--- src/rtl/core_array_ctrl.sv ---
// core_array_ctrl: control plane for the GPU core array.
// Decodes misc opcodes (opcode[15:14] == 2'b11), owns the global register
// file and the per-core enable mask, and serialises one core's accumulator
// LSBs onto a bit-serial output (valid_bit / output_bit / busy / overrun).
// Optional feature macro: CORE_ARRAY_MASK_TOGGLE_EN (mode 2'b11 toggles one
// mask bit when defined; no-op otherwise).
module core_array_ctrl #(
    parameter int NR_CORES       = 4,
    parameter int BIT_WIDTH      = 8,
    parameter int NR_GLOBAL_REGS = 9,
    parameter int OUT_WIDTH      = 1
) (
    input  logic                                clk,
    input  logic                                rst,
    input  logic [15:0]                         opcode,
    input  logic                                execute,
    input  logic [NR_CORES*2*BIT_WIDTH-1:0]     accu_flat,
    output logic [NR_CORES-1:0]                 execute_core,
    output logic [NR_GLOBAL_REGS*BIT_WIDTH-1:0] global_regs_flat,
    output logic                                valid_bit,
    output logic                                output_bit,
    output logic                                busy,
    output logic                                overrun
);

    localparam int ACC_W = 2 * BIT_WIDTH;
    localparam int CNT_W = $clog2(OUT_WIDTH + 1);

    // Architectural state
    logic [NR_CORES-1:0]  enable_mask;
    logic [BIT_WIDTH-1:0] greg [NR_GLOBAL_REGS];
    logic [OUT_WIDTH-1:0] shreg_p1;
    logic [CNT_W-1:0]     cnt_p1;
    logic                 last_bit_p1;
    logic                 overrun_r;

    // Decoded command fields and derived controls
    logic                      misc;
    logic [4:0]                idx;
    logic                      store;
    logic [1:0]                mode;
    logic                      out_cmd;
    logic [NR_CORES-1:0]       idx_core_oh;
    logic [NR_GLOBAL_REGS-1:0] idx_reg_oh;
    logic                      src_found;
    logic [BIT_WIDTH-1:0]      src_data;
    logic [OUT_WIDTH-1:0]      sel_bits;
    logic [NR_CORES-1:0]       mask_nxt;
    logic                      out_accept;
    logic                      out_drop;

    // Opcode bits this block never looks at
    logic unused_opcode_bits;
    assign unused_opcode_bits = ^{opcode[8], opcode[3:0]};

    assign misc    = execute && (opcode[15:14] == 2'b11);
    assign idx     = opcode[13:9];
    assign store   = opcode[7];
    assign mode    = opcode[6:5];
    assign out_cmd = opcode[4];

    assign busy         = (cnt_p1 != '0);
    assign valid_bit    = busy;
    assign output_bit   = busy ? shreg_p1[0] : last_bit_p1;
    assign overrun      = overrun_r;
    assign execute_core = enable_mask & {NR_CORES{execute}};

    for (genvar z = 0; z < NR_GLOBAL_REGS; z++) begin : g_flat
        assign global_regs_flat[z*BIT_WIDTH +: BIT_WIDTH] = greg[z];
    end

    // Decode: index one-hots, store source (lowest enabled core), next mask, output accept/drop
    always_comb begin
        idx_core_oh = '0;
        idx_reg_oh  = '0;
        src_found   = 1'b0;
        src_data    = '0;
        sel_bits    = '0;
        mask_nxt    = enable_mask;
        out_accept  = 1'b0;
        out_drop    = 1'b0;

        // Walk downward so the lowest enabled core is the one left selected
        for (int k = NR_CORES - 1; k >= 0; k--) begin
            if (enable_mask[k]) begin
                src_found = 1'b1;
                src_data  = accu_flat[k*ACC_W +: BIT_WIDTH];
            end
            idx_core_oh[k] = (idx == 5'(k));
            if (idx_core_oh[k]) begin
                sel_bits = accu_flat[k*ACC_W +: OUT_WIDTH];
            end
        end

        for (int z = 0; z < NR_GLOBAL_REGS; z++) begin
            idx_reg_oh[z] = (idx == 5'(z));
        end

        // An out-of-range idx leaves idx_core_oh all zero, which gives the
        // required "all zeros" for mode 01 and "no change" for toggling.
        case (mode)
            2'b01:   mask_nxt = idx_core_oh;
            2'b10:   mask_nxt = '1;
`ifdef CORE_ARRAY_MASK_TOGGLE_EN
            2'b11:   mask_nxt = enable_mask ^ idx_core_oh;
`else
            2'b11:   mask_nxt = enable_mask;
`endif
            default: mask_nxt = enable_mask;
        endcase

        if (misc && out_cmd && (|idx_core_oh)) begin
            out_accept = !busy;
            out_drop   = busy;
        end
    end

    // State update: register file, enable mask, serialiser and sticky overrun
    always_ff @(posedge clk) begin
        if (rst) begin
            enable_mask <= '1;
            for (int z = 0; z < NR_GLOBAL_REGS; z++) begin
                greg[z] <= '0;
            end
            shreg_p1    <= '0;
            cnt_p1      <= '0;
            last_bit_p1 <= 1'b0;
            overrun_r   <= 1'b0;
        end else begin
            if (misc) begin
                if (store && src_found) begin
                    for (int z = 0; z < NR_GLOBAL_REGS; z++) begin
                        if (idx_reg_oh[z]) begin
                            greg[z] <= src_data;
                        end
                    end
                end
                enable_mask <= mask_nxt;
            end
            // Stage p1: serial shift register, one bit presented per busy cycle
            if (out_accept) begin
                shreg_p1 <= sel_bits;
                cnt_p1   <= CNT_W'(OUT_WIDTH);
            end else if (busy) begin
                last_bit_p1 <= shreg_p1[0];
                shreg_p1    <= shreg_p1 >> 1;
                cnt_p1      <= cnt_p1 - CNT_W'(1);
            end
            if (out_drop) begin
                overrun_r <= 1'b1;
            end
        end
    end

endmodule

--- config.mk ---
export PLATFORM = ihp-sg13g2
export DESIGN_NAME = core_array_ctrl
export DESIGN_NICKNAME = d
export VERILOG_FILES = /design/src/rtl/core_array_ctrl.sv
export SDC_FILE = /design/constraint.sdc
export NUM_CORES = 1
export LEC_CHECK = 0
export ABC_AREA = 1
export ABC_CLOCK_PERIOD_IN_PS = 1100
export BUFFER_PORTS_ARGS = -buffer_cell sg13g2_buf_4
export CELL_PAD_IN_SITES_DETAIL_PLACEMENT = 0
export CELL_PAD_IN_SITES_GLOBAL_PLACEMENT = 1
export CORE_MARGIN = 20
export CORE_UTILIZATION = 34
export DETAILED_ROUTE_END_ITERATION = 8
export PLACE_DENSITY = 0.86
export SLEW_MARGIN = 20
export SYNTH_ARGS = -nofsm -noshare
export SYNTH_HDL_FRONTEND = slang
export SYNTH_SLANG_ARGS = --single-unit
--- constraint.sdc ---
create_clock -name clk -period 1.1 [get_ports clk]
set_input_delay 0.22 -clock clk [delete_from_list [all_inputs] [get_ports clk]]
set_output_delay 0.22 -clock clk [all_outputs]
set_load 0.03 [all_outputs]
# == Word-level counts from Yosys, hierarchy flattened ==
# Memory sizes are Yosys's and may differ from the RTL's.
# Index checks and enable logic that the tools add are counted.
# totals
ff_bits,8
ram_bits,72
in_bits,83
output_inout_bits,80
elab_cells,114
n_memories,1
# mem_list
memory,words,width,rd,rd_ports_with_merged_regs,write_ports,line_no,source
greg,9,8,9,0,9,31,logic [BIT_WIDTH-1:0] greg [NR_GLOBAL_REGS];
# classes
n_addsub,1
eq_ne,11
n_mux,76
bitwise,10
reduce_logical,10
# op_table
operator,count
two-way mux 8 bit,13
two-way mux 1 bit,62
== test 5 x 3 -> 1 bit (second input constant),4
== test 5 x 2 -> 1 bit (second input constant),2
OR 1 bit,9
case mux 4 bit (2 select lines),1
== test 5 x 1 -> 1 bit (second input constant),1
== test 5 x 4 -> 1 bit (second input constant),1
zero test 5 bit,1
bitwise AND 4 bit,1
== test 2 bit (second input constant),2
logical AND 1 bit,4
nonzero test 2 bit,2
OR reduction 4 bit,1
== test 2 x 1 -> 1 bit (second input constant),1
AND reduction 2 bit,1
zero test 1 bit,1
subtractor 1 bit (second input constant),1

# == Depth between registers and ports, before layout ==
# Gate-level depths: netlist (run 1).
# depth
depth_word,10
ltp_mapped,9
mapped_depth_nobuf,8

# == Least setup slack after synthesis (run 1) ==
# No wires, ideal clock.
# synth_path
path_type,in2reg
from,in opcode[15]
to,mem greg[1][7] (netlist: greg[0][15])
setup_ns,0.119
arrival_ns,0.943
required_time_ns,0.981
path_slack_ns,0.038
cell_stages,7
n_path_buf,1
path_cell_list,nand3_1 -> nor2_2 -> nand3_1 -> buf_4 -> nor2b_2 -> nand2_1 -> nand2_1
# synth_rtl
item,line_no,source
"start, declared",15,"input logic [15:0] opcode,"
"end, declared",31,

==> results of run 1 <==
## area by class of cell
type                            instances  share of cell area [%]
Clock buffer                           17                   6.280
Multi-Input combinational cell        372                   28.16
Timing Repair Buffer                  222                   26.49
Inverter                               28                   1.277
Tie cell                               80                   4.866
Sequential cell                        80                   32.92
## logic make-up (layout without fill, tap and decap cells)
family | count (synthesis) | after routing
AND/OR/NAND/NOR | 364 | 364
flip-flops | 80 | 80
buffers and inverters | 51 | 267
AO/OA/AOI/OAI | 8 | 8
other | 1 | 80
## worst reg2reg max path, stage by stage (launching register included)
cell      delay [ns]
dfrbpq_2        0.20
nor2_2          0.06
a21oi_2         0.10
nand3_1         0.14
buf_8           0.12
buf_8           0.08
nor2b_2         0.09
buf_8           0.12
nand2_2         0.05
nand2_2         0.03
## worst min-delay path by stage
stage	slack [ns]	start	end	cells after the start
floorplan	0.27	rst	overrun	1
global placement	0.28	overrun	overrun	2
detailed placement	0.29	overrun	overrun	2
CTS	0.05	rst	overrun	2
global route	0.04	rst	overrun	2
finish	0.07	rst	overrun	2
## Yosys cell counts, drive strengths merged
library cell / number / area (um2)
nand2: 197 / 1462
nand3: 99 / 898.1
dfrbpq: 80 / 3919
nor2: 38 / 283.0
inv: 28 / 152.4
buf: 23 / 190.5
nor2b: 19 / 201.4
nand2b: 8 / 72.58
a21oi: 4 / 41.73
o21ai: 4 / 36.29
nor3: 3 / 27.22
tiehi: 1 / 7.258
## power breakdown
group | internal (mW) | total [mW] | switching (mW)
Combinational | 0.218 | 0.442 | 0.224
Sequential | 3.95 | 3.96 | 0.00881
Clock | 2.17 | 3.09 | 0.915
Total | 6.34 | 7.49 | 1.15
## metrics by stage
stage	TNS, ns	utilization [%]	power (mW)	hold WS (ns)	instance area, um2
after detailed placement	-6.924	50.03	4.391	0.2904	10490
after global placement	-6.199	50.03	4.385	0.2808	10490
after floorplan	0	-	4.177	0.2727	7865
after global routing	-3.277	56.93	7.681	0.03778	11930
after CTS	-0.04211	53.85	7.491	0.04721	11290
final	-0.07977	56.93	7.487	0.06639	11930
## sequential cells by signal (all words and copies together), names as in the netlist
name         flops
busy             1
enable_mask      4
greg            72
last_bit_p1      1
overrun          1
shreg_p1         1
## per-layer routing
layer	up-vias	routed length (um)	GRT usage, %	share of wire (%)
Metal1	2174	-	-	-
Metal2	1780	10440	18.37	55
Metal3	68	8153	11.49	43
Metal4	2	429	0.07843	2.3
Metal5	-	36	0	0.19
## what timing repair did
action | 4_1_cts | 5_1_grt
pin swaps | 2 | 9
setup buffers | 2 | 13
resized for setup | 8 | 108
endpoints found under the hold margin | 0 | 0
endpoints found under the setup margin | 65 | 72
==> metrics.cfg, run 1 <==
[clocking]
clk_pin_slew_ns = 0.03
postCtsHoldBufs = 0
cts_root_buffer = buf_8
cts_tree = done
clk_latency_ns = 0.29
cts_buffers = 17
h-tree-depth = 4
clock_path_buffers = 2
clock-sinks = 80

[global_routing]
grt_pass1_wl_mm = 28.05
antenna_found_initial = 0
overflow = 0
grtUsageTotal_pct = 7.293
grt_max_degree = 17
grt_pass1_vias = 4141

[critical_path]
r2r_start = enable_mask[0]
crit_chain = nor2_2 -> a21oi_2 -> nand3_1 -> buf_8 -> buf_8 -> nor2b_2 -> buf_8 -> nand2_2 -> nand2_2
crit_path_top_delay_cell = dfrbpq_2
path_max_fanout = 7
r2r_slack_ns = -0.01
arrival_ns = 1.28
cp_num_buf_inv = 3
worst-path-stages = 9
cpMostUsedCell = buf_8
regToRegEndpoint = greg[0][44]
r2r.worst_path.cells = 9
worstSetupPathType = reg2reg
startpoint_type = register
crit_path_start = enable_mask[0]
crit_family = simple AND/OR/NAND/NOR gates
slowest_delay_ns = 0.20
worstPathRequired_ns = 1.27
worst_setup_path_end_kind = register
worstSetupEndpoint = greg[0][44]

[placed_design]
place_congestion = 0.5154
dp_hpwl_mm = 15.30
placedCellCount = 769
detailedPlace.worstSlack_ns = -0.1561
port_buffers = 125

[routing]
dr.pass1.iters = 4
totalWireLength_mm = 19.06
wl_per_cell_um = 23.85
first_iter_violations = 188
drc = 0
vias = 4024
drtAntennaViolNets = 0
viasPerCell = 5.036

[final_layout]
nFillCells = 1156
finalNonFillerCells = 799
syn2layout_area_growth_pct = 63.62
final_cell_mix = 136 x buf_4, 104 x nand2_1, 99 x nand3_1, 93 x nand2_2, 80 x tiehi
seq_area_um2 = 3928
drive_gt1_share_pct = 39.17
diodes = 0
layout_commonest_cell = buf_4
nets = 884
multiInputGateArea_um2 = 3360

[logic_synthesis]
synthesis.area_um2 = 7292
synth.avg_cell_area_um2 = 14.47
yosys.area_share.simple_pct = 40.38
synth_compound_area_share_pct = 1.070
synth_cell_type_count = 18
yosys_register_bits = 80
yosysWarningCount = 1
synthCells = 504
synth_mux_area_share_pct = 0
yosysSeqAreaShare_pct = 53.74
post_synth_xor_area_fraction_pct = 0
synth_comb_area_leader = simple AND/OR/NAND/NOR gates

[sta]
final.setup.worst_slack_ns = -0.01015
finalCritPeriodShare_pct = 100.9
setup_violations = 17
finalMaxSlewViolations = 0
fmax_ghz = 0.9008
maxSlewHeadroom_pct = 92.68
finalClockSkew_ns = 0.003768
drv_fanout = 1
hold_violations = 0
grt_setup_unrepaired = yes
min_period_ns = 1.110
tightest_slew_ns = 0.1836

[floorplan]
num_rows = 38
nWellTaps = 0
die_w_um = 186.5
ios = 163
fp.dieH_um = 186.5
dieArea_um2 = 34760
start_util_pct = 34.79
core_area_um2 = 20960

[pwr]
vdd_drop_max_mv = 17.38
p_per_area_nw_per_um2 = 627.5
p_leak_nw = 663.4

[outcome]
violations = fanout limit, setup timing
outcome = finished, violations left

[flow_run]
maxCapViolations = 0

[worst_hold_path]
hp-class = in2reg

(Power assumes the default switching activity.)
==> run 2, diff against run 1 <==
--- a/config.mk
+++ b/config.mk
@@ -5,15 +5,15 @@
 export SDC_FILE = /design/constraint.sdc
 export NUM_CORES = 1
 export LEC_CHECK = 0
-export ABC_AREA = 1
+export ABC_AREA = 0
 export ABC_CLOCK_PERIOD_IN_PS = 1100
 export BUFFER_PORTS_ARGS = -buffer_cell sg13g2_buf_4
 export CELL_PAD_IN_SITES_DETAIL_PLACEMENT = 0
 export CELL_PAD_IN_SITES_GLOBAL_PLACEMENT = 1
 export CORE_MARGIN = 20
-export CORE_UTILIZATION = 34
+export CORE_UTILIZATION = 36
 export DETAILED_ROUTE_END_ITERATION = 8
-export PLACE_DENSITY = 0.86
+export PLACE_DENSITY = 0.87
 export SLEW_MARGIN = 20
 export SYNTH_ARGS = -nofsm -noshare
 export SYNTH_HDL_FRONTEND = slang
==> metrics.cfg, run 2 <==
[outcome]
outcome = finished, violations left
violations = fanout limit, setup timing

[pwr]
power_mw = 6.200  ; -17%
p_leak_nw = 532.9  ; -20%
p_per_area_nw_per_um2 = 611.7  ; -2.5%
vdd_drop_max_mv = 6.715  ; -61%

[sta]
hold_ws_ns = 0.07434  ; +0.007950 ns
drv_fanout = 1  ; unchanged
tns_ns = -1.264  ; -1.184 ns
finalMaxSlewViolations = 0  ; unchanged
finalCritPeriodShare_pct = 105.4  ; +4.5 points
tightest_slew_ns = 0.2146  ; +0.03101 ns
setup_violations = 52  ; +35
maxSlewHeadroom_pct = 91.44  ; -1.2 points
hold_violations = 0  ; unchanged
fmax_ghz = 0.8625  ; -4.2%
finalClockSkew_ns = 0.005325  ; +0.001557 ns
min_period_ns = 1.159  ; +0.04926 ns
final.setup.worst_slack_ns = -0.05942  ; -0.04926 ns
grt_setup_unrepaired = yes

[clocking]
clock_path_buffers = 2  ; unchanged
cts_buffers = 17  ; unchanged
clock-sinks = 80  ; unchanged
h-tree-depth = 4  ; unchanged
postCtsHoldBufs = 0  ; unchanged
clk_latency_ns = 0.33  ; +0.04 ns
clk_pin_slew_ns = 0.04  ; about the same
cts_tree = done
cts_root_buffer = buf_4

[final_layout]
reg_top3 = greg (72), enable_mask (4)
nets = 632  ; -29%
nFillCells = 872  ; -25%
diodes = 0  ; unchanged
layout_commonest_cell = buf_4
syn2layout_area_growth_pct = 56.34
largest-register = greg
final_cell_mix = 127 x buf_4, 80 x tiehi, 75 x dfrbpq_1, 73 x mux2_1, 39 x buf_8
drive_gt1_share_pct = 37.84  ; -1.3 points
largest_register_ffs = 72  ; unchanged

[routing]
drtAntennaViolNets = 0  ; unchanged
wl_per_cell_um = 28.55  ; +20%
first_iter_violations = 170  ; -9.6%
dr.pass1.iters = 4  ; unchanged
totalWireLength_mm = 15.62  ; -18%
vias = 2785  ; -31%
drc = 0  ; unchanged
viasPerCell = 5.091  ; +1.1%

[worst_hold_path]
hold_path_end = busy
hp-start = opcode[4]
hold_path_depth = 3  ; +1
hp-class = in2reg

[critical_path]
worstSetupPathType = reg2reg
worstPathRequired_ns = 1.30  ; +0.03 ns
arrival_ns = 1.36  ; +0.08 ns
r2r_slack_ns = -0.06  ; -0.05 ns
regToRegEndpoint = greg[0][8]
startpoint_type = register
r2r_start = enable_mask[0]
r2r.worst_path.cells = 8  ; -1
path_max_fanout = 8  ; +1
worst_setup_path_end_kind = register

[logic_synthesis]
synth_top_cell_by_area = dfrbpq_1
yosysSeqAreaShare_pct = 60.45  ; +6.7 points
yosysMostFrequentCell = dfrbpq_1
synth_ff_type = dfrbpq_1
synthTopCellsByCount = 80 x dfrbpq_1, 73 x mux2_1, 12 x o21ai_1, 10 x nand2b_1
yosysTopAreaCellShare_pct = 60.45  ; +6.7 points
synth_cell_type_count = 30  ; +12
synth.avg_cell_area_um2 = 24.46  ; +69%
ys_top_cells_by_area = dfrbpq_1 60%, mux2_1 20%, nor4_2 2.7%
yosys_register_bits = 80  ; unchanged
synthesis.area_um2 = 6483  ; -11%
synthCells = 265  ; -47%
yosysWarningCount = 1  ; unchanged

[global_routing]
grt_pass1_vias = 3081  ; -26%
antenna_found_initial = 0  ; unchanged
grtUsageTotal_pct = 7.010  ; -0.28 points
grt_pass1_wl_mm = 23.23  ; -17%
grt_max_degree = 17  ; unchanged
overflow = 0  ; unchanged

[placed_design]
detailedPlace.worstSlack_ns = -0.2847  ; -0.1286 ns
dp_hpwl_mm = 12.71  ; -17%
port_buffers = 125  ; unchanged
place_congestion = 0.5483  ; +6.4%

[floorplan]
ios = 163  ; unchanged
dieArea_um2 = 30340  ; -13%
nWellTaps = 0  ; unchanged
die_w_um = 174.2  ; -6.6%
start_util_pct = 37.67  ; +2.9 points
fp.dieH_um = 174.2  ; -6.6%
num_rows = 34  ; -11%
core_area_um2 = 17210  ; -18%

[flow_run]
maxCapViolations = 0  ; unchanged

## run 2: cell count changes in the layout (fill, tap and decap cells not counted), sizes merged, moves of 10 or more
cell   before  now
nand2     197    3
nand3      99    1
mux2        0   73
nor2       38    4
buf       239  213
inv        28    6
nor2b      19    4
nor4        0   10
## run 2: worst max-delay path by stage
stage / start / endpoint / slack [ns] / cells after the start
floorplan: opcode[15] / greg[0][0] / -0.09 / 5
finish: enable_mask[0] / greg[0][8] / -0.06 / 8
global placement: opcode[15] / greg[0][70] / -0.27 / 7
CTS: enable_mask[0] / greg[0][26] / -0.06 / 6
global route: enable_mask[2] / greg[0][8] / -0.12 / 8
detailed placement: opcode[15] / greg[0][30] / -0.28 / 7
## run 2: layout make-up
cell class | count | area, um2 | share of cell area (%)
clock buffer | 17 | 391.9 | 3.867
inverter | 6 | 32.66 | 0.3222
multi-input combinational | 168 | 2459 | 24.26
sequential | 80 | 3928 | 38.76
tie | 80 | 580.6 | 5.729
timing repair buffer | 196 | 2743 | 27.07
## run 2: per-layer routing
metal   routed length [um]  track usage [%]
Metal3                6838            11.20
Metal4                 114                0
Metal5                   0                0
Metal2                8664            17.59
## run 2: timing repair
item | 4_1_cts | 5_1_grt
setup buffers | 9 | 10
endpoints found under the setup margin | 73 | 77
resized for setup | 15 | 7
pin swaps | 4 | 3
## run 2: where the power goes
part           internal [mW]  switching, mW
logic                  0.239          0.181
registers               3.93        0.00683
clock network           1.09          0.744
## run 2: worst max-delay path: stages, from the launching register on
cell,delay (ns)
dfrbpq_2,0.21
nor4_2,0.05
or4_1,0.18
buf_8,0.10
buf_1,0.07
nor4_2,0.11
buf_2,0.13
buf_8,0.09
mux2_1,0.10
## run 2: cell families (layout without fill, tap and decap cells)
group,Yosys count,in the layout,share of synthesized area (%)
compound gates,33,33,5.960
xor+xnor,1,1,0.2239
buf+inv,16,219,1.763
flops,80,80,60.45
mux,74,74,21.02
other cells,1,80,0.1120
simple gates,60,60,10.47
## run 2: per-stage QoR
step | cell area [um2] | instances | util [%]
2_1_floorplan | 7060 | 344 | -
3_3_place_gp | 9513 | 517 | 55.27
3_5_place_dp | 9513 | 517 | 55.27
4_1_cts | 10050 | 541 | 58.39
5_1_grt | 10140 | 547 | 58.89
6_report | 10140 | 547 | 58.89
==> run 3, diff against run 2 <==
--- a/config.mk
+++ b/config.mk
@@ -5,15 +5,16 @@
 export SDC_FILE = /design/constraint.sdc
 export NUM_CORES = 1
 export LEC_CHECK = 0
-export ABC_AREA = 0
+export ABC_AREA = 1
 export ABC_CLOCK_PERIOD_IN_PS = 1100
 export BUFFER_PORTS_ARGS = -buffer_cell sg13g2_buf_4
 export CELL_PAD_IN_SITES_DETAIL_PLACEMENT = 0
 export CELL_PAD_IN_SITES_GLOBAL_PLACEMENT = 1
 export CORE_MARGIN = 20
-export CORE_UTILIZATION = 36
+export CORE_UTILIZATION = 34
 export DETAILED_ROUTE_END_ITERATION = 8
-export PLACE_DENSITY = 0.87
+export PLACE_DENSITY = 0.86
+export SKIP_LAST_GASP = 1
 export SLEW_MARGIN = 20
 export SYNTH_ARGS = -nofsm -noshare
 export SYNTH_HDL_FRONTEND = slang
==> metrics.cfg, run 3 (synthesized netlist as in run 1, its figures left out) <==
[sta]
finalCritPeriodShare_pct = 100.8  ; -4.6 points
min_period_ns = 1.109  ; -0.05086 ns
drv_fanout = 1  ; unchanged
finalClockSkew_ns = 0.004995  ; -0.0003293 ns
finalMaxSlewViolations = 0  ; unchanged
final.setup.worst_slack_ns = -0.008554  ; +0.05086 ns
setup_violations = 15  ; -71%
maxSlewHeadroom_pct = 93.22  ; +1.8 points
fmax_ghz = 0.9021  ; +4.6%
tightest_slew_ns = 0.1699  ; -0.04468 ns
hold_violations = 0  ; unchanged
grt_setup_unrepaired = yes

[critical_path]
worstPathRequired_ns = 1.27  ; -0.03 ns
crit_path_top_delay_cell = dfrbpq_2
r2r.worst_path.cells = 9  ; +1
r2r_start = enable_mask[0]
cp_num_buf_inv = 3  ; -1
startpoint_type = register
arrival_ns = 1.28  ; -0.08 ns
cpMostUsedCell = buf_8
worst_setup_path_end_kind = register
slowest_delay_ns = 0.20  ; about the same
regToRegEndpoint = greg[0][44]
crit_family = simple AND/OR/NAND/NOR gates
path_max_fanout = 7  ; -1
crit_chain = nor2_2 -> a21oi_2 -> nand3_1 -> buf_8 -> buf_8 -> nor2b_2 -> buf_8 -> nand2_2 -> nand2_2
r2r_slack_ns = -0.009  ; +0.05 ns
worstSetupPathType = reg2reg

[final_layout]
largest_register_ffs = 72  ; unchanged
layout_commonest_cell = buf_4
syn2layout_area_growth_pct = 63.32
diodes = 0  ; unchanged
reg_top3 = greg (72), enable_mask (4)
utilization_pct = 56.82  ; -2.1 points
largest-register = greg
nets = 884  ; +40%
drive_gt1_share_pct = 38.42  ; +0.58 points
final_cell_mix = 136 x buf_4, 110 x nand2_1, 99 x nand3_1, 87 x nand2_2, 80 x tiehi
finalNonFillerCells = 799  ; +46%

[routing]
wl_per_cell_um = 23.77  ; -17%
totalWireLength_mm = 18.99  ; +22%
drtAntennaViolNets = 0  ; unchanged
drc = 0  ; unchanged
viasPerCell = 5.025  ; -1.3%
first_iter_violations = 190  ; +12%
vias = 4015  ; +44%
dr.pass1.iters = 4  ; unchanged

[pwr]
p_switching_mw = 1.152  ; +24%
vdd_drop_max_mv = 17.47  ; +160%
p_per_area_nw_per_um2 = 629.0  ; +2.8%
p_leak_nw = 663.0  ; +24%
p_clk_share_pct = 41.3  ; +12 points
p_int_mw = 6.338  ; +20%
swShare_pct = 15.38  ; +0.35 points
seqPwrFrac_pct = 52.8  ; -11 points
p_comb_share_pct = 5.9  ; -0.9 points

[placed_design]
placedCellCount = 769  ; +49%
port_buffers = 125  ; unchanged
place_congestion = 0.5154  ; -6.0%
dp_hpwl_mm = 15.30  ; +20%

[worst_hold_path]
hold_path_end = overrun
hp-start = rst
hold_path_depth = 2  ; -1
hp-class = in2reg

[clocking]
h-tree-depth = 4  ; unchanged
clock_path_buffers = 2  ; unchanged
cts_root_buffer = buf_8
postCtsHoldBufs = 0  ; unchanged
clock-sinks = 80  ; unchanged
clk_latency_ns = 0.29  ; -0.04 ns
cts_tree = done
cts_buffers = 17  ; unchanged
clk_pin_slew_ns = 0.03  ; about the same

[global_routing]
grtUsageTotal_pct = 7.293  ; +0.28 points
overflow = 0  ; unchanged
grt_max_degree = 17  ; unchanged
grt_pass1_vias = 4141  ; +34%
antenna_found_initial = 0  ; unchanged
grt_pass1_wl_mm = 28.05  ; +21%

[outcome]
outcome = finished, violations left
violations = fanout limit, setup timing

[flow_run]
maxCapViolations = 0  ; unchanged

[floorplan]
core_area_um2 = 20960  ; +22%
nWellTaps = 0  ; unchanged
num_rows = 38  ; +12%
start_util_pct = 34.79  ; -2.9 points
die_w_um = 186.5  ; +7.0%
fp.dieH_um = 186.5  ; +7.0%
ios = 163  ; unchanged
dieArea_um2 = 34760  ; +15%

[run 3: cell count changes in the layout (fill, tap and decap cells not counted), sizes merged, moves of 22 or more]
cell | previous run | this run
nand3 | 1 | 99
mux2 | 73 | 0
inv | 6 | 28
nor2 | 4 | 38
nand2 | 3 | 197
buf | 213 | 239
[run 3: what timing repair did]
| action | in CTS | in global routing |
|---|---|---|
| endpoints found under the setup margin | 65 | 72 |
| pin swaps | 2 | 9 |
| setup buffers | 2 | 13 |
| resized for setup | 8 | 102 |
[run 3: cell type report]
| type | count | area [um2] |
|---|---|---|
| tie cells | 80 | 580.6 |
| clock buffers | 17 | 749.3 |
| flip-flops and latches | 80 | 3928 |
| repair buffers | 222 | 3161 |
| fillers | 1162 | 9050 |
| multi-input cells | 372 | 3338 |
| inverters | 28 | 152.4 |
[run 3: metal layers]
metal | vias to the layer above | global-route usage, % | routed length [um]
Metal5 | - | 0 | 36
Metal4 | 2 | 0.07843 | 393
Metal2 | 1772 | 18.37 | 10430
Metal3 | 67 | 11.49 | 8131
Metal1 | 2174 | - | -
[run 3: metrics by stage]
step | worst slack, ns | hold WS, ns | instance area, um2 | power [mW] | TNS (ns)
floorplan | 0.03784 | 0.2727 | 7865 | 4.177 | 0
global placement | -0.1632 | 0.2808 | 10490 | 4.385 | -6.199
detailed placement | -0.1561 | 0.2904 | 10490 | 4.391 | -6.924
CTS | -0.01422 | 0.04721 | 11290 | 7.491 | -0.04211
global route | -0.08087 | 0.03778 | 11910 | 7.681 | -3.296
finish | -0.008554 | 0.06457 | 11910 | 7.491 | -0.06088
[run 3: how the worst max path moves through the flow]
stage | startpoint | to | slack, ns | cells past startpoint
floorplan | opcode[15] | greg[0][15] | 0.04 | 7
global placement | opcode[15] | greg[0][41] | -0.16 | 9
detailed placement | opcode[15] | greg[0][41] | -0.16 | 9
CTS | enable_mask[1] | greg[0][41] | -0.01 | 8
global route | enable_mask[0] | greg[0][32] | -0.08 | 9
finish | enable_mask[0] | greg[0][44] | -0.009 | 9
[run 3: power groups by stage]
stage          Sequential, mW  Clock (mW)  Combinational [mW]
5_1_grt                  3.96        3.25               0.478
3_5_place_dp             3.99           0               0.402
4_1_cts                  3.95        3.13               0.409
2_1_floorplan            4.00           0               0.179
6_report                 3.96        3.09               0.441
3_3_place_gp             3.99           0               0.397
